## src/rtl/fetch_queue_if.sv

```systemverilog
// fetch_queue_if: instruction-memory bus, consumer handshake and redirect port of the fetch queue.
interface fetch_queue_if;
   logic        mem_req;
   logic [31:0] mem_addr;
   logic        mem_ack;
   logic [31:0] mem_rdata;
   logic        instr_valid;
   logic [31:0] instr;
   logic [31:0] instr_pc;
   logic        instr_ready;
   logic        redirect;
   logic [31:0] redirect_pc;
   modport master (
      output mem_req, mem_addr, instr_valid, instr, instr_pc,
      input  mem_ack, mem_rdata, instr_ready, redirect, redirect_pc
   );
   modport slave (
      input  mem_req, mem_addr, instr_valid, instr, instr_pc,
      output mem_ack, mem_rdata, instr_ready, redirect, redirect_pc
   );
endinterface

```

## src/rtl/fetch_queue.sv

```systemverilog
// fetch_queue: single-outstanding instruction prefetcher feeding a DEPTH-entry queue with registered head.
// Optional FETCH_QUEUE_STALL_COUNT_EN adds o_stall_count (saturating count of cycles without a valid head).
module fetch_queue #(
   parameter int          DEPTH    = 4,
   parameter logic [31:0] RESET_PC = 32'h0000_0000
) (
   input logic            i_clk,
   input logic            i_rst_n,
   fetch_queue_if.master  io_bus
`ifdef FETCH_QUEUE_STALL_COUNT_EN
   ,
   output logic [31:0]    o_stall_count
`endif
);
   localparam int AW = $clog2(DEPTH);
   localparam logic [AW:0] FULL = (AW+1)'(DEPTH);
   typedef enum logic [1:0] {IDLE, WAIT, DISCARD} state_t;
   state_t        r_state, w_state_nxt;
   logic [31:0]   r_pc, r_addr, r_instr, r_instr_pc;
   logic          r_valid;
   logic [31:0]   r_mem_instr [DEPTH];
   logic [31:0]   r_mem_pc [DEPTH];
   logic [AW-1:0] r_rd, r_wr, w_rd_nxt;
   logic [AW:0]   r_cnt, w_cnt_pop, w_cnt_nxt;
   logic          w_pop, w_ack, w_push, w_issue;
   logic [31:0]   w_head_instr, w_head_pc;
   assign w_pop     = r_valid & io_bus.instr_ready;
   assign w_ack     = io_bus.mem_ack & (r_state == WAIT);
   assign w_push    = w_ack & ~io_bus.redirect;
   assign w_cnt_pop = r_cnt - (AW+1)'(w_pop);
   assign w_cnt_nxt = w_cnt_pop + (AW+1)'(w_push);
   assign w_rd_nxt  = r_rd + AW'(w_pop);
   assign w_issue   = ~io_bus.redirect & ((r_state == IDLE) | w_ack) & (w_cnt_nxt < FULL);
   // a word pushed into an otherwise empty queue bypasses the array straight to the head
   assign w_head_instr = (w_cnt_pop == '0) ? io_bus.mem_rdata : r_mem_instr[w_rd_nxt];
   assign w_head_pc    = (w_cnt_pop == '0) ? r_addr : r_mem_pc[w_rd_nxt];
   always_comb begin
      w_state_nxt = r_state;
      if (w_issue) w_state_nxt = WAIT;
      else if (r_state == IDLE) w_state_nxt = IDLE;
      else if (io_bus.mem_ack) w_state_nxt = IDLE;
      else if (io_bus.redirect) w_state_nxt = DISCARD;
   end
   always_ff @(posedge i_clk or negedge i_rst_n) begin
      if (!i_rst_n) begin
         r_state    <= IDLE;
         r_pc       <= RESET_PC;
         r_addr     <= RESET_PC;
         r_rd       <= '0;
         r_wr       <= '0;
         r_cnt      <= '0;
         r_valid    <= 1'b0;
         r_instr    <= '0;
         r_instr_pc <= '0;
      end else begin
         r_state <= w_state_nxt;
         if (io_bus.redirect) begin
            r_pc    <= {io_bus.redirect_pc[31:2], 2'b00};
            r_rd    <= '0;
            r_wr    <= '0;
            r_cnt   <= '0;
            r_valid <= 1'b0;
         end else begin
            r_rd    <= w_rd_nxt;
            r_wr    <= r_wr + AW'(w_push);
            r_cnt   <= w_cnt_nxt;
            r_valid <= w_cnt_nxt != '0;
            if (w_push) r_pc <= r_addr + 32'd4;
            if (w_cnt_nxt != '0) begin
               r_instr    <= w_head_instr;
               r_instr_pc <= w_head_pc;
            end
         end
         if (w_issue) r_addr <= w_push ? r_addr + 32'd4 : r_pc;
      end
   end
   always_ff @(posedge i_clk) begin
      if (w_push) begin
         r_mem_instr[r_wr] <= io_bus.mem_rdata;
         r_mem_pc[r_wr]    <= r_addr;
      end
   end
`ifdef FETCH_QUEUE_STALL_COUNT_EN
   logic [31:0] r_stall;
   always_ff @(posedge i_clk or negedge i_rst_n) begin
      if (!i_rst_n) r_stall <= '0;
      else if (!r_valid && r_stall != 32'hFFFF_FFFF) r_stall <= r_stall + 32'd1;
   end
   assign o_stall_count = r_stall;
`endif
   assign io_bus.mem_req     = r_state != IDLE;
   assign io_bus.mem_addr    = r_addr;
   assign io_bus.instr_valid = r_valid;
   assign io_bus.instr       = r_instr;
   assign io_bus.instr_pc    = r_instr_pc;
endmodule

```

## src/flat_wrapper.sv

```systemverilog
// flat-port wrapper written by rule: the top's interface ports become plain ports
module fetch_queue_flat 
#(
   parameter int          DEPTH    = 4,
   parameter logic [31:0] RESET_PC = 32'h0000_0000
)
  (i_clk, i_rst_n, io_bus_mem_req, io_bus_mem_addr, io_bus_instr_valid, io_bus_instr, io_bus_instr_pc, io_bus_mem_ack, io_bus_mem_rdata, io_bus_instr_ready, io_bus_redirect, io_bus_redirect_pc);
  fetch_queue_if io_bus_i ();
  input logic i_clk;
  input logic i_rst_n;
  output wire logic [$bits(io_bus_i.mem_req)-1:0] io_bus_mem_req;
  output wire logic [$bits(io_bus_i.mem_addr)-1:0] io_bus_mem_addr;
  output wire logic [$bits(io_bus_i.instr_valid)-1:0] io_bus_instr_valid;
  output wire logic [$bits(io_bus_i.instr)-1:0] io_bus_instr;
  output wire logic [$bits(io_bus_i.instr_pc)-1:0] io_bus_instr_pc;
  input wire logic [$bits(io_bus_i.mem_ack)-1:0] io_bus_mem_ack;
  input wire logic [$bits(io_bus_i.mem_rdata)-1:0] io_bus_mem_rdata;
  input wire logic [$bits(io_bus_i.instr_ready)-1:0] io_bus_instr_ready;
  input wire logic [$bits(io_bus_i.redirect)-1:0] io_bus_redirect;
  input wire logic [$bits(io_bus_i.redirect_pc)-1:0] io_bus_redirect_pc;
  assign io_bus_mem_req = io_bus_i.mem_req;
  assign io_bus_mem_addr = io_bus_i.mem_addr;
  assign io_bus_instr_valid = io_bus_i.instr_valid;
  assign io_bus_instr = io_bus_i.instr;
  assign io_bus_instr_pc = io_bus_i.instr_pc;
  assign io_bus_i.mem_ack = io_bus_mem_ack;
  assign io_bus_i.mem_rdata = io_bus_mem_rdata;
  assign io_bus_i.instr_ready = io_bus_instr_ready;
  assign io_bus_i.redirect = io_bus_redirect;
  assign io_bus_i.redirect_pc = io_bus_redirect_pc;
  fetch_queue #(.DEPTH(DEPTH), .RESET_PC(RESET_PC)) u_core (.i_clk(i_clk), .i_rst_n(i_rst_n), .io_bus(io_bus_i));
endmodule
```

## config.mk

```make
export PLATFORM = asap7
export DESIGN_NAME = fetch_queue_flat
export DESIGN_NICKNAME = d
export VERILOG_FILES = /design/src/rtl/fetch_queue_if.sv /design/src/rtl/fetch_queue.sv /design/src/flat_wrapper.sv
export SDC_FILE = /design/constraint.sdc
export NUM_CORES = 1
export LEC_CHECK = 0
export BUFFER_PORTS_ARGS = -buffer_cell BUFx2_ASAP7_75t_R
export CAP_MARGIN = 20
export CORE_ASPECT_RATIO = 0.7
export CORE_MARGIN = 0.75
export CORE_UTILIZATION = 65
export CORNER = BC
export CTS_CLUSTER_DIAMETER = 8
export DETAILED_ROUTE_END_ITERATION = 8
export GPL_TIMING_DRIVEN = 0
export HOLD_SLACK_MARGIN = 8.0
export PLACE_DENSITY = 0.88
export SETUP_SLACK_MARGIN = 15.0
export SYNTH_ARGS = -nofsm -noshare
export SYNTH_HDL_FRONTEND = slang
export SYNTH_SLANG_ARGS = --single-unit
```

## constraint.sdc

```tcl
# times in ps, capacitances in fF
create_clock -name i_clk -period 594 [get_ports i_clk]
set_clock_uncertainty 5 [all_clocks]
set_input_delay 59.4 -clock i_clk [delete_from_list [all_inputs] [get_ports i_clk]]
set_output_delay 59.4 -clock i_clk [all_outputs]
set_load 2 [all_outputs]
```

-- Word-level counts from Yosys, hierarchy flattened
Memory sizes are Yosys's and may differ from the RTL's.
Index checks and enable logic that the tools add are counted.
- bits in registers: 138
- RAM bits: 256
- bits of input ports: 69
- output and inout bits: 98
- logic and storage cells: 45
- memories kept: 2
- $add $sub $neg: 5
- order comparisons: 1
- equality and inequality tests: 1
- muxes and demuxes: 14
- bitwise gates (word level): 7
- reduce and logical (&&, ||, !) cells: 6
- memory list (memory ; depth ; bits a word ; read ports ; clocked after memory_dff ; write ports ; line ; RTL):
    u_core.r_mem_instr ; 4 ; 32 ; 1 ; 0 ; 1 ; fetch_queue.sv:21 ; logic [31:0] r_mem_instr [DEPTH];
    u_core.r_mem_pc ; 4 ; 32 ; 1 ; 0 ; 1 ; fetch_queue.sv:22 ; logic [31:0] r_mem_pc [DEPTH];
- operators by type and width (cell ; count):
    two-way mux 32 bit ; 4
    adder 32 x 3 -> 32 bit (second input constant) ; 1
    two-way mux 2 bit ; 6
    bitwise AND 1 bit ; 5
    adder 2 x 1 -> 2 bit ; 2
    nonzero test 4 bit ; 1
    adder 3 x 1 -> 3 bit ; 1
    zero test 3 bit ; 1
    less-than comparator 3 bit (second input constant) ; 1
    two-way mux 1 bit ; 3
    two-way mux 3 bit ; 1
    nonzero test 3 bit ; 1
    subtractor 3 x 1 -> 3 bit ; 1
    == test 2 x 1 -> 1 bit (second input constant) ; 1
    zero test 2 bit ; 1
    AND reduction 2 bit ; 1
    nonzero test 2 bit ; 1
    inverter 1 bit ; 1
    OR 1 bit ; 1

-- Logic depth before layout (Yosys ltp)
Gate-level depths: netlist of run 1.
- depth in word-level cells: 7
- mapped depth: 9
- mapped depth without buffers: 6

-- Worst setup path after synthesis of run 1
OpenSTA, ideal clock, no wires.
- path kind: input to register
- start: input port io_bus_redirect
- end: register u_core.r_instr[0] (netlist: u_core.io_bus.instr[0])
- library setup time: 14.7 ps
- arrival time: 241.6 ps
- required time: 574.3 ps
- path slack: 332.7 ps
- stages: 9
- buffers on the path: 3
- cells stage by stage: BUFx3 -> INVx2 -> AND5x1 -> AO32x1 -> XNOR2x2 -> AO21x1 -> BUFx3 -> BUFx3 -> AO21x1
- longest elaborated chain between the ends: 5
- RTL lines (element ; line ; RTL):
    start: declaration ; flat_wrapper.sv:19 ; input wire logic [$bits(io_bus_i.redirect)-1:0] io_bus_redirect;
    inverter 1 bit (no line) (*) ; -- ;
    bitwise AND 1 bit ; fetch_queue.sv:29 ; assign w_push = w_ack & ~io_bus.redirect;
    adder 3 x 1 -> 3 bit ; fetch_queue.sv:31 ; assign w_cnt_nxt = w_cnt_pop + (AW+1)'(w_push);
    nonzero test 3 bit ; fetch_queue.sv:69 ; if (w_cnt_nxt != '0) begin
    AND reduction 2 bit (no line) (*) ; -- ;
    end signal: assignment ; fetch_queue.sv:70 ; r_instr <= w_head_instr;
    end: declaration ; fetch_queue.sv:19 ; logic [31:0] r_pc, r_addr, r_instr, r_instr_pc;
Mark *: on every way between the ends. The rest lies on a longest branch, timed or not.
A chain may end at the register's enable or synchronous reset.

-- Worst setup path in the final report of run 1
- start: register u_core.r_state[1]
- end: register u_core.r_instr[16] (netlist: u_core.io_bus.instr[16])
- longest elaborated chain between the ends: 6
- RTL lines (element ; line ; RTL):
    start: declaration ; fetch_queue.sv:18 ; state_t r_state, w_state_nxt;
    start signal: assignment ; fetch_queue.sv:56 ; r_state <= w_state_nxt;
    == test 2 x 1 -> 1 bit ; fetch_queue.sv:28 ; assign w_ack = io_bus.mem_ack & (r_state == WAIT);
    bitwise AND 1 bit ; fetch_queue.sv:28 ;
    bitwise AND 1 bit ; fetch_queue.sv:29 ;
    adder 3 x 1 -> 3 bit ; fetch_queue.sv:31 ;
    nonzero test 3 bit ; fetch_queue.sv:69 ;
    AND reduction 2 bit (no line) ; -- ;
Every way passes these cells.

==> tab_implementation.tex, run 1 <==
\begin{tabular}{lr}
\hline
Metric & Value \\
\hline
\multicolumn{2}{l}{\textbf{Flow run}} \\
\quad Max capacitance violation total & 0 \\
\multicolumn{2}{l}{\textbf{Timing}} \\
\quad Setup TNS Final & 0 ps \\
\quad Final critical delay including setup and external delays & a little under 300 ps \\
\quad Pins over their slew limit & 0 \\
\quad Final setup vio count & 0 \\
\quad Actual transition at the worst max-transition pin & 114 ps \\
\quad Max-slew headroom & between 60\% and 70\% \\
\quad Portion of the clock cycle consumed by the worst path in the final layout & 49.2\% \\
\quad Count of final hold-check violations & 0 \\
\quad Maximum clock rate & 3420 MHz \\
\quad Setup repair after global routing missed its margin & false \\
\multicolumn{2}{l}{\textbf{Pwr}} \\
\quad Internal power contribution & roughly 2800 uW \\
\quad Reg power frac & about two fifths \\
\quad Maximum resistive drop on vdd & between 0.004 and 0.005 V \\
\quad Ratio of total power to cell area & between 10000 and 15000 mW/mm\^{}2 \\
\quad Switching part of the total power & 37.2\% \\
\quad Clock power frac & about 17\% \\
\quad Leakage power figure & approximately 0.18 uW \\
\quad Overall Power & around 4500 uW \\
\quad Part of the power in combinational logic & 44.1\% \\
\quad Power dissipated by switching net loads & roughly 1700 uW \\
\multicolumn{2}{l}{\textbf{Cells and area}} \\
\quad Commonest non-fill, non-tap cell in the layout & BUFx2\_ASAP7\_75t\_R \\
\quad Area grow syn2layout & 13.2\% \\
\quad Fraction of final layout cells with drive strength greater than 1 & 29.5\% \\
\quad Number of diodes added for antenna fixing & 0 \\
\quad Most frequent cells in the layout & BUFx2\_ASAP7\_75t\_R, DFFHQNx1\_ASAP7\_75t\_R, NAND2x1\_ASAP7\_75t\_R \\
\quad Final net count & about 2.5k \\
\quad Area of the multi-input gates & approximately 140 sq um \\
\quad Area used by sequential logic in the layout & roughly 130 sq um \\
\quad Filler instances & between 2k and 2.5k \\
\multicolumn{2}{l}{\textbf{Drt}} \\
\quad Iteration count of the initial detailed-routing pass & 4 \\
\quad DRC Markers & 0 \\
\quad Drt initial violations & between 700 and 800 \\
\quad Via total after detailed routing & 21.7k \\
\quad DR WL/cell & 2.67 um \\
\quad Via/cell ratio & between 8 and 9 \\
\quad Sum of routed wire length over all layers & about 7 mm \\
\quad Antenna-violating nets left & 0 \\
\multicolumn{2}{l}{\textbf{Logic synthesis}} \\
\quad Total of warnings raised by yosys & 1 \\
\quad Post-synthesis sequential area ratio & 44.6\% \\
\quad Post-Syn Area & around 280 sq um \\
\quad Avg Inst Size Synth & roughly 0.14 sq um \\
\quad Share of flip-flops with an asynchronous set or reset & about a third \\
\quad Cells after Synth & a little over 2k \\
\quad Primary FF master, synth & DFFHQNx1\_ASAP7\_75t\_R \\
\quad Post-synth cell types & 35 \\
\quad Count of state elements after synthesis & between 300 and 400 \\
\multicolumn{2}{l}{\textbf{Min path}} \\
\quad Origin of the worst min-delay path & io\_bus\_mem\_rdata[22] \\
\quad Number of cells on the worst hold path & 3 \\
\quad End point of the most critical hold path & u\_core.r\_mem\_instr[0][22]\$\_DFFE\_PP\_ \\
\quad Path category of the worst min-delay check & in2reg \\
\multicolumn{2}{l}{\textbf{Worst setup path}} \\
\quad Critical R2R Capture & u\_core.io\_bus.instr[16]\$\_DFFE\_PN0P\_ \\
\quad R2r worst-path depth & 8 \\
\quad Category of the worst setup path launch point & register \\
\quad Highest fanout seen on the critical path & 10 \\
\quad Arrival time reported for the critical path endpoint & $\sim$340 ps \\
\quad R2r setup slk & 302 ps \\
\quad Critical Path RT & roughly 640 ps \\
\quad Startpoint of the lowest-slack register-to-register path & u\_core.r\_state[1]\$\_DFFE\_PN0P\_ \\
\quad Type of destination of the critical path & register \\
\quad Worst setup path category & reg2reg \\
\multicolumn{2}{l}{\textbf{CTS}} \\
\quad Worst-path clk slew & 30 ps \\
\quad Clock net sink count & 394 \\
\quad CTS Buf Count & 20 \\
\quad CTS H-Tree Depth & 1 \\
\quad CTS root buf & BUFx8\_ASAP7\_75t\_R \\
\quad Clock network latency to the later pin of the worst-skew pair & $\sim$76 ps \\
\quad Clock Path Buffers & 3 \\
\quad Clock tree from TritonCTS & done \\
\quad Post-cts repair resize count & 0 \\
\multicolumn{2}{l}{\textbf{Place}} \\
\quad Routability congestion estimate from global placement & 0.595 \\
\quad Placed wire-length estimate after detailed placement & 5.02 mm \\
\quad Count of input and output buffers & $\sim$160 \\
\multicolumn{2}{l}{\textbf{Floorplanning}} \\
\quad \# IOs & 167 \\
\quad Vert. Die Dim & 19.0 um \\
\quad Area of the core region & 431 sq um \\
\quad Num rows & 64 \\
\quad Die area & just over 500 sq um \\
\quad Width of the chip & about 27 um \\
\quad Initial standard-cell utilization of the core & 66.0\% \\
\multicolumn{2}{l}{\textbf{Global route}} \\
\quad Total gr overflow & 0 \\
\quad Maximum number of pins on one net before global-route repair & between 50 and 60 \\
\quad GRT Util Overall & between 15 and 20\% \\
\quad Number of global-route vias before repair & slightly below 20k \\
\quad Global-route wire length before repair & about 11 mm \\
\multicolumn{2}{l}{\textbf{Outcome}} \\
\quad Outcome & complete, no violations \\
\hline
\end{tabular}
-- worst max-delay path by stage --
| stage | slack (ps) | from | cells after the start | end |
|---|---|---|---|---|
| 2_1_floorplan | 333 | io_bus_redirect | 9 | u_core.io_bus.instr[0]$_DFFE_PN0P_ |
| 3_3_place_gp | 292 | io_bus_mem_ack | 9 | u_core.io_bus.instr_pc[18]$_DFFE_PN0P_ |
| 3_5_place_dp | 288 | io_bus_mem_ack | 9 | u_core.io_bus.instr_pc[14]$_DFFE_PN0P_ |
| 4_1_cts | 305 | u_core.r_state[1]$_DFFE_PN0P_ | 8 | u_core.io_bus.instr[23]$_DFFE_PN0P_ |
| 5_1_grt | 297 | u_core.r_state[1]$_DFFE_PN0P_ | 8 | u_core.io_bus.instr_pc[17]$_DFFE_PN0P_ |
| 6_report | 302 | u_core.r_state[1]$_DFFE_PN0P_ | 8 | u_core.io_bus.instr[16]$_DFFE_PN0P_ |
-- routing by layer --
metal | wire length (um) | global-route usage (%) | up-vias
M1 | - | - | 7792
M2 | 2270 | 41.1 | 11500
M3 | 3280 | 32.2 | 2118
M4 | 1260 | 4.91 | 224
M5 | 152 | 2.33 | 10
M6 | 8 | 0 | 2
M7 | 1 | 0 | -
-- cell usage after synthesis (all sizes together), types with 3 or more instances --
master	number	area (sq um)
AND4	56	5.72
OAI22	11	1.60
OR3	98	8.57
OA211	31	3.62
DFFASRHQN	138	52.3
OA21	173	17.7
AOI211	65	11.4
NOR2	147	12.9
AOI22	23	3.35
BUF	187	14.0
OR4	19	1.94
AOI21	10	1.17
AO221	65	9.48
DFFHQN	256	74.6
XNOR2	15	2.42
OR5	4	0.467
AND3	25	2.19
AND2	25	2.19
OR2	8	0.700
NAND2	251	22.0
OA22	3	0.437
AO21	232	20.3
OAI21	67	7.81
INV	142	6.24
-- area by class of cell --
cell class	count	share of cell area, %
Multi-Input combinational cell	1337	42.6
Sequential cell	394	39.4
Timing Repair Buffer	253	5.89
Buffer	187	4.36
Clock buffer	31	2.56
Inverter	142	1.94
Tie cell	138	1.87
Tap cell	128	1.16
Clock inverter	5	0.190
-- stage by stage --
step,util (%),instances,cell area [sq um],hold slack [ps],setup WS [ps]
after floorplan,-,2198,290,32.2,333
after global placement,71.0,2489,306,33.1,292
after detailed placement,71.1,2491,307,33.5,288
after CTS,74.7,2614,322,8.18,305
after global routing,74.7,2615,322,8.63,297
final,74.7,2615,322,7.51,302
-- power by group through the flow --
| stage | Combinational, uW | Sequential (uW) | Clock [uW] |
|---|---|---|---|
| 6_report | 1990 | 1780 | 744 |
| 5_1_grt | 2070 | 1790 | 768 |
| 4_1_cts | 1970 | 1770 | 741 |
| 3_5_place_dp | 1950 | 1800 | 0 |
| 3_3_place_gp | 1920 | 1800 | 0 |
| 2_1_floorplan | 1550 | 1770 | 0 |
-- cells by family (layout without fill, tap and decap cells) --
| family | Yosys count | after routing | share of synthesized area [%] |
|---|---|---|---|
| other | 1 | 138 | 0.0154 |
| AO/OA/AOI/OAI | 684 | 684 | 27.2 |
| XOR/XNOR | 17 | 17 | 0.964 |
| AND/OR/NAND/NOR | 636 | 636 | 20.0 |
| buffers and inverters | 329 | 618 | 7.13 |
| flip-flops | 394 | 394 | 44.6 |
-- sequential cells by signal, summed over array words and instances, names as in the netlist --
name                       flops
u_core.r_rd                    2
u_core.r_wr                    2
u_core.r_state                 2
u_core.io_bus.mem_addr        32
u_core.r_cnt                   3
u_core.io_bus.instr           32
u_core.io_bus.instr_valid      1
u_core.r_pc                   32
u_core.r_mem_instr           128
u_core.r_mem_pc              128
u_core.io_bus.instr_pc        32
-- critical path, stage by stage, from the launching register on --
cell and delay (ps):
DFFASRHQNx1_ASAP7_75t_R 57, INVx1_ASAP7_75t_R 13, OR4x1_ASAP7_75t_R 37, AO32x1_ASAP7_75t_R 34, XNOR2x2_ASAP7_75t_R 37, AO21x1_ASAP7_75t_R 21, BUFx3_ASAP7_75t_R 24, BUFx3_ASAP7_75t_R 26
AO21x1_ASAP7_75t_R 15
-- repair_timing --
action                    in CTS  in global routing
hold endpoints to repair     181                  1
setup buffers                  0                  0
hold buffers                  87                  1
No activity file was read; power rests on OpenSTA's default activity.
==> inputs of run 2 (changes only) <==
--- a/config.mk
+++ b/config.mk
@@ -5,17 +5,18 @@
 export SDC_FILE = /design/constraint.sdc
 export NUM_CORES = 1
 export LEC_CHECK = 0
+export ABC_AREA = 1
 export BUFFER_PORTS_ARGS = -buffer_cell BUFx2_ASAP7_75t_R
 export CAP_MARGIN = 20
 export CORE_ASPECT_RATIO = 0.7
 export CORE_MARGIN = 0.75
-export CORE_UTILIZATION = 65
+export CORE_UTILIZATION = 56
 export CORNER = BC
 export CTS_CLUSTER_DIAMETER = 8
 export DETAILED_ROUTE_END_ITERATION = 8
 export GPL_TIMING_DRIVEN = 0
 export HOLD_SLACK_MARGIN = 8.0
-export PLACE_DENSITY = 0.88
+export PLACE_DENSITY = 0.8
 export SETUP_SLACK_MARGIN = 15.0
 export SYNTH_ARGS = -nofsm -noshare
 export SYNTH_HDL_FRONTEND = slang
==> constraint.sdc (replaced) <==
# times in ps, capacitances in fF
create_clock -name i_clk -period 250 [get_ports i_clk]
set_clock_uncertainty 5 [all_clocks]
set_input_delay 25 -clock i_clk [delete_from_list [all_inputs] [get_ports i_clk]]
set_output_delay 25 -clock i_clk [all_outputs]
set_load 2 [all_outputs]
==> run 2 against run 1 <==
Net effect: the flow now finishes with violations (setup timing); maximum frequency up 8.1%; sequential share of layout area down 8.2 points; hold slack worse by 3.6 ps; global-route usage down 2.2 points; via count up 16%; die area up 33%; area after synthesis up 17%; first-iteration DRC count down 39%; sequential cell count unchanged; core utilization down 5.8 points; clock power rose to 2.8 times the previous value; routed wire length up 18%; critical endpoint is now u_core.io_bus.mem_addr[22]$_DFFE_PN0P_; largest cell class unchanged.
==> tab_implementation.tex, run 2 <==
\begin{tabular}{lr}
\hline
Metric & Value \\
\hline
\multicolumn{2}{l}{\textbf{Logic synthesis}} \\
\quad Post-Syn Area & 333 sq um (was 284 sq um) \\
\quad Library cell occupying the most area in the post-synthesis netlist & DFFHQNx1\_ASAP7\_75t\_R (unchanged) \\
\quad Count of state elements after synthesis & 394 (unchanged) \\
\quad Commonest cells in the netlist & NAND2x1\_ASAP7\_75t\_R, INVx1\_ASAP7\_75t\_R, NOR2x1\_ASAP7\_75t\_R (was DFFHQNx1\_ASAP7\_75t\_R, NAND2x1\_ASAP7\_75t\_R, AO21x1\_ASAP7\_75t\_R) \\
\quad Primary FF master, synth & DFFHQNx1\_ASAP7\_75t\_R (unchanged) \\
\quad Largest cells by area after synthesis & DFFHQNx1\_ASAP7\_75t\_R, DFFASRHQNx1\_ASAP7\_75t\_R, NAND2x1\_ASAP7\_75t\_R, NOR2x1\_ASAP7\_75t\_R, NAND3x1\_ASAP7\_75t\_R (was DFFHQNx1\_ASAP7\_75t\_R, DFFASRHQNx1\_ASAP7\_75t\_R, NAND2x1\_ASAP7\_75t\_R, AO21x1\_ASAP7\_75t\_R, OA21x2\_ASAP7\_75t\_R) \\
\quad Total of warnings raised by yosys & 1 (unchanged) \\
\quad Share of flip-flops with an asynchronous set or reset & 35.0\% (unchanged) \\
\quad Post-synthesis sequential area ratio & 38.2\% (was 44.6\%) \\
\quad Avg Inst Size Synth & 0.125 sq um (was 0.138 sq um) \\
\quad Post-synth cell types & 30 (was 35) \\
\quad Most frequently used cell type in the post-synthesis netlist & NAND2x1\_ASAP7\_75t\_R (was DFFHQNx1\_ASAP7\_75t\_R) \\
\quad Fraction of post-synthesis cell area in the top cell type by area & 22.4\% (was 26.2\%) \\
\quad Cells after Synth & 2668 (was 2061) \\
\multicolumn{2}{l}{\textbf{Global route}} \\
\quad Number of global-route vias before repair & 22.9k (was 19.6k) \\
\quad Global-route wire length before repair & 12.3 mm (was 10.6 mm) \\
\quad Maximum number of pins on one net before global-route repair & 51 (was 56) \\
\quad Total gr overflow & 0 (unchanged) \\
\quad GRT Util Overall & 14.3\% (was 16.5\%) \\
\multicolumn{2}{l}{\textbf{CTS}} \\
\quad CTS H-Tree Depth & 1 (unchanged) \\
\quad Clock net sink count & 394 (unchanged) \\
\quad CTS Buf Count & 25 (was 20) \\
\quad Clock network latency to the later pin of the worst-skew pair & 76 ps (about the same) \\
\quad Clock tree from TritonCTS & done (unchanged) \\
\quad CTS root buf & BUFx8\_ASAP7\_75t\_R (unchanged) \\
\quad Clock Path Buffers & 3 (unchanged) \\
\quad Worst-path clk slew & 16 ps (was 30 ps) \\
\multicolumn{2}{l}{\textbf{Drt}} \\
\quad Via/cell ratio & 7.14 (was 8.29) \\
\quad Total routed wire length on the M2 layer & 2.98 mm (was 2.27 mm) \\
\quad Antenna-violating nets left & 0 (unchanged) \\
\quad Via total after detailed routing & 25.2k (was 21.7k) \\
\quad Sum of routed wire length over all layers & 8.25 mm (was 6.97 mm) \\
\quad Drt initial violations & 437 (was 718) \\
\quad M4 Wirelength & 1.11 mm (was 1.26 mm) \\
\quad DR WL/cell & 2.33 um (was 2.67 um) \\
\quad M3 WL post-DR & 3.99 mm (was 3.28 mm) \\
\quad Iteration count of the initial detailed-routing pass & 4 (unchanged) \\
\quad DRC Markers & 0 (unchanged) \\
\multicolumn{2}{l}{\textbf{Timing}} \\
\quad Worst hold slack after final layout & 3.90 ps (was 7.51 ps) \\
\quad Final setup vio count & 83 (was 0) \\
\quad Max-slew headroom & 39.8\% (was 64.5\%) \\
\quad Count of final hold-check violations & 0 (unchanged) \\
\quad Maximum clock rate & 3690 MHz (was 3420 MHz) \\
\quad Actual transition at the worst max-transition pin & 193 ps (was 114 ps) \\
\quad Setup repair after global routing missed its margin & true (was false) \\
\quad Portion of the clock cycle consumed by the worst path in the final layout & 108\% (was 49.2\%) \\
\quad Final critical delay including setup and external delays & 271 ps (was 292 ps) \\
\quad Pins over their slew limit & 0 (unchanged) \\
\quad Worst Slack Setup Final & -20.7 ps (was 302 ps) \\
\multicolumn{2}{l}{\textbf{Pwr}} \\
\quad Ratio of total power to cell area & 29300 mW/mm\^{}2 (was 14000 mW/mm\^{}2) \\
\quad Leakage power figure & 0.247 uW (was 0.177 uW) \\
\quad Power dissipated by switching net loads & 5050 uW (was 1680 uW) \\
\quad Clock power frac & 17.6\% (was 16.5\%) \\
\quad Maximum resistive drop on vdd & 0.00962 V (was 0.00467 V) \\
\quad Part of the power in combinational logic & 52.9\% (was 44.1\%) \\
\quad Reg power frac & 29.5\% (was 39.4\%) \\
\quad Switching part of the total power & 42.5\% (was 37.2\%) \\
\quad Internal power contribution & 6840 uW (was 2830 uW) \\
\multicolumn{2}{l}{\textbf{Cells and area}} \\
\quad Final cell count without fillers & 3535 (was 2615) \\
\quad Number of diodes added for antenna fixing & 0 (unchanged) \\
\quad Final net count & 3397 (was 2542) \\
\quad Fraction of final layout cells with drive strength greater than 1 & 25.9\% (was 29.5\%) \\
\quad Commonest non-fill, non-tap cell in the layout & BUFx2\_ASAP7\_75t\_R (unchanged) \\
\quad Util after Layout & 68.9\% (was 74.7\%) \\
\quad Area grow syn2layout & 22.0\% (was 13.2\%) \\
\quad Area used by sequential logic in the layout & 127 sq um (unchanged) \\
\quad Most frequent cells in the layout & BUFx2\_ASAP7\_75t\_R, INVx1\_ASAP7\_75t\_R, NAND2x1\_ASAP7\_75t\_R (was BUFx2\_ASAP7\_75t\_R, DFFHQNx1\_ASAP7\_75t\_R, NAND2x1\_ASAP7\_75t\_R) \\
\quad Area of the multi-input gates & 176 sq um (was 137 sq um) \\
\quad Registers with the most flip-flops & u\_core.r\_mem\_instr (128), u\_core.r\_mem\_pc (128) (unchanged) \\
\quad Filler instances & 2741 (was 2063) \\
\multicolumn{2}{l}{\textbf{Min path}} \\
\quad Path category of the worst min-delay check & in2async (was in2reg) \\
\multicolumn{2}{l}{\textbf{Place}} \\
\quad Count of input and output buffers & 164 (was 163) \\
\quad Placed wire-length estimate after detailed placement & 5.68 mm (was 5.02 mm) \\
\quad Number of placed instances, taps included & 3159 (was 2491) \\
\quad Routability congestion estimate from global placement & 0.596 (was 0.595) \\
\multicolumn{2}{l}{\textbf{Floorplanning}} \\
\quad Die area & 671 sq um (was 504 sq um) \\
\quad Initial standard-cell utilization of the core & 56.5\% (was 66.0\%) \\
\quad Area of the core region & 589 sq um (was 431 sq um) \\
\quad Width of the chip & 30.6 um (was 26.5 um) \\
\quad Num rows & 75 (was 64) \\
\quad \# IOs & 167 (unchanged) \\
\quad Vert. Die Dim & 21.9 um (was 19.0 um) \\
\multicolumn{2}{l}{\textbf{Worst setup path}} \\
\quad Category of the worst setup path launch point & register (unchanged) \\
\quad Arrival time reported for the critical path endpoint & 333 ps (was 340 ps) \\
\quad Highest fanout seen on the critical path & 6 (was 10) \\
\quad Worst setup path category & reg2reg (unchanged) \\
\quad Type of destination of the critical path & register (unchanged) \\
\quad Critical Path RT & 313 ps (was 641 ps) \\
\multicolumn{2}{l}{\textbf{Flow run}} \\
\quad Max capacitance violation total & 0 (unchanged) \\
\multicolumn{2}{l}{\textbf{Outcome}} \\
\quad Outcome & finished with violations (was complete, no violations) \\
\quad Violated checks & setup timing \\
\hline
\end{tabular}
==> run 2: path summary, 6_finish.rpt <==
path / startpoint / to / slack (ps) / cells past startpoint
worst max-delay path: u_core.io_bus.instr_valid$_DFF_PN0_ / u_core.io_bus.mem_addr[22]$_DFFE_PN0P_ / -21 / 12
worst min register to register: u_core.r_mem_instr[0][20]$_DFFE_PP_ / u_core.r_mem_instr[0][20]$_DFFE_PP_ / 41 / 2
worst max register to register: u_core.io_bus.instr_valid$_DFF_PN0_ / u_core.io_bus.mem_addr[22]$_DFFE_PN0P_ / -21 / 12
max in group asynchronous: i_rst_n / u_core.io_bus.instr[1]$_DFFE_PN0P_ / 82 / 7
worst min-delay path: i_rst_n / u_core.io_bus.instr_pc[10]$_DFFE_PN0P_ / 4 / 5
min in group i_clk: io_bus_mem_rdata[7] / u_core.io_bus.instr[7]$_DFFE_PN0P_ / 9 / 8
==> run 2: metal layers <==
layer / vias to the layer above / GRT usage, % / part of all wire (%)
M5: 3 / 1.54 / 2.0
M1: 9434 / - / -
M2: 13700 / 35.5 / 36
M7: - / 0 / 0
M6: 0 / 0 / 0.036
M3: 1914 / 29.0 / 48
M4: 197 / 3.56 / 13
==> run 2: cell type report <==
type,instances,share of cell area (%)
clock buffer,33,2.27
inverter,409,4.45
sequential,394,31.3
clock inverter,13,0.740
multi-input combinational,1662,43.3
buffer,201,5.36
timing repair buffer,497,9.78
tap,188,1.35
tie,138,1.49
==> run 2: repair_timing <==
item                       CTS  global route
hold buffers               263             3
setup endpoints to repair  244           241
pin swaps                   26            36
gates cloned                 2             9
gates resized for setup    187            97
hold endpoints to repair   295             3
setup buffers               20            34
==> run 2: kinds of logic (layout without fill, tap and decap cells) <==
group	count (synthesis)	after routing	share of synthesized area, %
buffers and inverters	611	1153	10.0
AO/OA/AOI/OAI	635	635	19.8
other	1	138	0.0131
XOR/XNOR	25	25	1.21
AND/OR/NAND/NOR	1002	1002	30.8
flip-flops	394	394	38.2
==> run 2: critical path, stage by stage (launching register included) <==
cell                     delay [ps]
DFFASRHQNx1_ASAP7_75t_R          51
INVx3_ASAP7_75t_R                14
NAND3x2_ASAP7_75t_R              19
XOR2x2_ASAP7_75t_R               30
NOR2x1_ASAP7_75t_R               12
XOR2x2_ASAP7_75t_R               30
BUFx6f_ASAP7_75t_R               14
NAND2x2_ASAP7_75t_R               7
BUFx6f_ASAP7_75t_R               16
BUFx6f_ASAP7_75t_R               16
BUFx12f_ASAP7_75t_R              13
NAND2x2_ASAP7_75t_R              14
OAI21x1_ASAP7_75t_R              10
==> run 2: through the flow <==
stage	setup TNS [ps]	worst slack (ps)	total power (uW)	instance area, sq um
floorplan	0	10.6	8070	340
global placement	-2725	-24.3	8930	358
detailed placement	-3417	-28.2	8990	358
CTS	-258	-7.82	11400	397
global route	-1163	-20.9	12200	406
finish	-808	-20.7	11900	406
==> run 2: power by group through the flow <==
stage / sequential [uW] / clock [uW] / combinational [uW]
3_3_place_gp: 3580 / 0 / 5350
5_1_grt: 3530 / 2160 / 6500
4_1_cts: 3510 / 2090 / 5830
2_1_floorplan: 3560 / 0 / 4510
6_report: 3500 / 2100 / 6290
3_5_place_dp: 3580 / 0 / 5410
==> inputs of run 3 (changes only) <==
--- a/config.mk
+++ b/config.mk
@@ -5,12 +5,11 @@
 export SDC_FILE = /design/constraint.sdc
 export NUM_CORES = 1
 export LEC_CHECK = 0
-export ABC_AREA = 1
 export BUFFER_PORTS_ARGS = -buffer_cell BUFx2_ASAP7_75t_R
 export CAP_MARGIN = 20
 export CORE_ASPECT_RATIO = 0.7
 export CORE_MARGIN = 0.75
-export CORE_UTILIZATION = 56
+export CORE_UTILIZATION = 55
 export CORNER = BC
 export CTS_CLUSTER_DIAMETER = 8
 export DETAILED_ROUTE_END_ITERATION = 8
==> run 3 against run 2 <==
Net effect: the run still ends with setup timing unresolved; combinational power down 11%; global-route usage up 0.73 points; sequential cell count unchanged; critical path type unchanged; die area down 12%; core utilization up 3.9 points; cell count down 15%; first-iteration DRC count up 61%; critical endpoint is now u_core.io_bus.instr[19]$_DFFE_PN0P_; clock-buffer cell count down 4.
==> tab_implementation.tex, run 3 (synthesis gave the netlist of run 1 again) <==
\begin{tabular}{lr}
\hline
Metric & Value \\
\hline
\multicolumn{2}{l}{\textbf{CTS}} \\
\quad CTS root buf & BUFx8\_ASAP7\_75t\_R (unchanged) \\
\quad Clock Path Buffers & 3 (unchanged) \\
\quad Clock net sink count & 394 (unchanged) \\
\quad Worst-path clk slew & 20 ps (was 16 ps) \\
\quad CTS Buf Count & 24 (was 25) \\
\quad Clock network latency to the later pin of the worst-skew pair & 74 ps (was 76 ps) \\
\quad CTS H-Tree Depth & 1 (unchanged) \\
\quad Clock tree from TritonCTS & done (unchanged) \\
\multicolumn{2}{l}{\textbf{Floorplanning}} \\
\quad Width of the chip & 28.7 um (was 30.6 um) \\
\quad \# IOs & 167 (unchanged) \\
\quad Initial standard-cell utilization of the core & 55.4\% (was 56.5\%) \\
\quad Vert. Die Dim & 20.5 um (was 21.9 um) \\
\quad Area of the core region & 513 sq um (was 589 sq um) \\
\quad Die area & 589 sq um (was 671 sq um) \\
\quad Num rows & 70 (was 75) \\
\multicolumn{2}{l}{\textbf{Drt}} \\
\quad DR WL/cell & 2.68 um (was 2.33 um) \\
\quad DRC Markers & 0 (unchanged) \\
\quad Via total after detailed routing & 24.0k (was 25.2k) \\
\quad Via/cell ratio & 8.02 (was 7.14) \\
\quad Sum of routed wire length over all layers & 8.02 mm (was 8.25 mm) \\
\quad Iteration count of the initial detailed-routing pass & 4 (unchanged) \\
\quad Antenna-violating nets left & 0 (unchanged) \\
\quad Drt initial violations & 705 (was 437) \\
\multicolumn{2}{l}{\textbf{Timing}} \\
\quad Count of final hold-check violations & 0 (unchanged) \\
\quad Worst Slack Setup Final & -9.46 ps (was -20.7 ps) \\
\quad Final critical delay including setup and external delays & 259 ps (was 271 ps) \\
\quad Setup repair after global routing missed its margin & true (unchanged) \\
\quad Actual transition at the worst max-transition pin & 98.5 ps (was 193 ps) \\
\quad Pins over their slew limit & 0 (unchanged) \\
\quad Max-slew headroom & 69.2\% (was 39.8\%) \\
\quad Final setup vio count & 70 (was 83) \\
\quad Maximum clock rate & 3850 MHz (was 3690 MHz) \\
\quad Portion of the clock cycle consumed by the worst path in the final layout & 104\% (was 108\%) \\
\multicolumn{2}{l}{\textbf{Worst setup path}} \\
\quad Worst path top cell family by delay & buffers and inverters (unchanged) \\
\quad Critical Path RT & 301 ps (was 313 ps) \\
\quad R2r setup slk & -9 ps (was -21 ps) \\
\quad Critical R2R Capture & u\_core.io\_bus.instr[19]\$\_DFFE\_PN0P\_ (was u\_core.io\_bus.mem\_addr[22]\$\_DFFE\_PN0P\_) \\
\quad R2r worst-path depth & 10 (was 12) \\
\quad Arrival time reported for the critical path endpoint & 310 ps (was 333 ps) \\
\quad Ordered list of cells on the worst path & INVx2 > BUFx3 > AND4x1 > OR4x1 > AND4x1 > AO21x1 > BUFx6f > BUFx12f > BUFx6f > AO21x1 (was INVx3 > NAND3x2 > XOR2x2 > NOR2x1 > XOR2x2 > BUFx6f > NAND2x2 > BUFx6f > BUFx6f > BUFx12f > NAND2x2 > OAI21x1) \\
\quad Highest-delay cell along the critical path & DFFASRHQNx1\_ASAP7\_75t\_R (unchanged) \\
\quad Startpoint of the lowest-slack register-to-register path & u\_core.r\_state[0]\$\_DFFE\_PN0P\_ (was u\_core.io\_bus.instr\_valid\$\_DFF\_PN0\_) \\
\quad Type of destination of the critical path & register (unchanged) \\
\quad Critical path buffer and inverter count & 5 (unchanged) \\
\quad Category of the worst setup path launch point & register (unchanged) \\
\quad CP max stage delay & 52 ps (was 51 ps) \\
\quad Highest fanout seen on the critical path & 5 (was 6) \\
\quad Crit path launch & u\_core.r\_state[0]\$\_DFFE\_PN0P\_ (was u\_core.io\_bus.instr\_valid\$\_DFF\_PN0\_) \\
\quad Worst setup path category & reg2reg (unchanged) \\
\multicolumn{2}{l}{\textbf{Global route}} \\
\quad Number of global-route vias before repair & 21.0k (was 22.9k) \\
\quad Global-route wire length before repair & 11.5 mm (was 12.3 mm) \\
\quad GRT Util Overall & 15.0\% (was 14.3\%) \\
\quad Total gr overflow & 0 (unchanged) \\
\quad Maximum number of pins on one net before global-route repair & 46 (was 51) \\
\multicolumn{2}{l}{\textbf{Cells and area}} \\
\quad Final net count & 2872 (was 3397) \\
\quad Registers with the most flip-flops & u\_core.r\_mem\_instr (128), u\_core.r\_mem\_pc (128) (unchanged) \\
\quad Final cell count without fillers & 2997 (was 3535) \\
\quad Commonest non-fill, non-tap cell in the layout & BUFx2\_ASAP7\_75t\_R (unchanged) \\
\quad Fraction of final layout cells with drive strength greater than 1 & 40.6\% (was 25.9\%) \\
\quad Area grow syn2layout & 31.3\% (was 22.0\%) \\
\quad Most frequent cells in the layout & BUFx2\_ASAP7\_75t\_R, DFFHQNx1\_ASAP7\_75t\_R, NAND2x1\_ASAP7\_75t\_R (was BUFx2\_ASAP7\_75t\_R, INVx1\_ASAP7\_75t\_R, NAND2x1\_ASAP7\_75t\_R) \\
\quad Number of diodes added for antenna fixing & 0 (unchanged) \\
\multicolumn{2}{l}{\textbf{Place}} \\
\quad Placed wire-length estimate after detailed placement & 5.16 mm (was 5.68 mm) \\
\quad Count of input and output buffers & 163 (was 164) \\
\quad Routability congestion estimate from global placement & 0.590 (was 0.596) \\
\quad Placement Setup Slack & -26.0 ps (was -28.2 ps) \\
\quad Number of placed instances, taps included & 2540 (was 3159) \\
\multicolumn{2}{l}{\textbf{Min path}} \\
\quad Path category of the worst min-delay check & in2reg (was in2async) \\
\quad Origin of the worst min-delay path & io\_bus\_mem\_rdata[21] \\
\quad End point of the most critical hold path & u\_core.r\_mem\_instr[3][21]\$\_DFFE\_PP\_ \\
\quad Number of cells on the worst hold path & 6 \\
\multicolumn{2}{l}{\textbf{Outcome}} \\
\quad Outcome & finished with violations (unchanged) \\
\quad Violated checks & setup timing (unchanged) \\
\multicolumn{2}{l}{\textbf{Pwr}} \\
\quad Ratio of total power to cell area & 31800 mW/mm\^{}2 (was 29300 mW/mm\^{}2) \\
\quad Maximum resistive drop on vdd & 0.0172 V (was 0.00962 V) \\
\quad Leakage power figure & 0.235 uW (was 0.247 uW) \\
\multicolumn{2}{l}{\textbf{Flow run}} \\
\quad Max capacitance violation total & 0 (unchanged) \\
\hline
\end{tabular}
-- run 3: changes by cell type in the layout (fill, tap and decap cells not counted), moves of 103 or more --
cell / before / now
OAI21x1_ASAP7_75t_R: 170 / 67
OA21x2_ASAP7_75t_R: 8 / 173
NAND2x1_ASAP7_75t_R: 369 / 243
INVx1_ASAP7_75t_R: 400 / 136
NOR2x1_ASAP7_75t_R: 347 / 91
NAND3x1_ASAP7_75t_R: 192 / 0
AOI21x1_ASAP7_75t_R: 169 / 10
-- run 3: final cells by class --
type | instances | area, sq um
inverters | 142 | 6.34
repair buffers | 579 | 50.4
fillers | 2198 | 140
clock buffers | 29 | 8.56
multi-input cells | 1337 | 142
tie cells | 138 | 6.04
well taps | 176 | 5.13
clock inverters | 15 | 3.41
plain buffers | 187 | 24.4
flip-flops and latches | 394 | 127
-- run 3: how the worst max path moves through the flow --
stage,end,slack [ps],cells after the start
after CTS,u_core.r_pc[19]$_DFF_PN0_,-1,9
after detailed placement,u_core.io_bus.instr[19]$_DFFE_PN0P_,-26,8
after floorplan,u_core.r_pc[22]$_DFF_PN0_,1,9
after global routing,u_core.io_bus.instr[23]$_DFFE_PN0P_,-14,10
final,u_core.io_bus.instr[19]$_DFFE_PN0P_,-9,10
after global placement,u_core.io_bus.instr_pc[20]$_DFFE_PN0P_,-20,9
-- run 3: power by group --
group | internal, uW | switching, uW
clock | 1040 | 993
sequential | 3560 | 696
combinational | 2870 | 2720
-- run 3: worst min-delay path: cells and delay by family --
family | cells | cell delay [ps]
buffers and inverters | 5 | 62
AOI/OAI and AO/OA | 1 | 16
-- run 3: through the flow --
stage	hold WS [ps]	instance area [sq um]	total power, uW	util, %	setup TNS (ps)
global placement	33.1	308	8900	60.1	-1804
CTS	8.43	354	11500	69.0	-11.5
global route	8.48	373	12200	72.7	-700
detailed placement	27.9	309	8970	60.2	-2444
finish	9.69	373	11900	72.7	-332
floorplan	3.10	291	7930	-	0
-- run 3: what timing repair did --
action | in CTS | in global routing
endpoints found under the hold margin | 251 | 1
setup buffers | 41 | 40
gates cloned | 16 | 25
pin swaps | 58 | 56
gates resized for setup | 208 | 268
hold buffers | 290 | 1
setup endpoints to repair | 350 | 351
-- run 3: metal layers --
metal	wire length [um]	global-route usage, %	part of all wire, %
M7	0	0	0
M6	5	0	0.062
M5	180	1.82	2.2
M4	1390	3.46	17
M3	3830	30.3	48
M2	2610	37.6	33
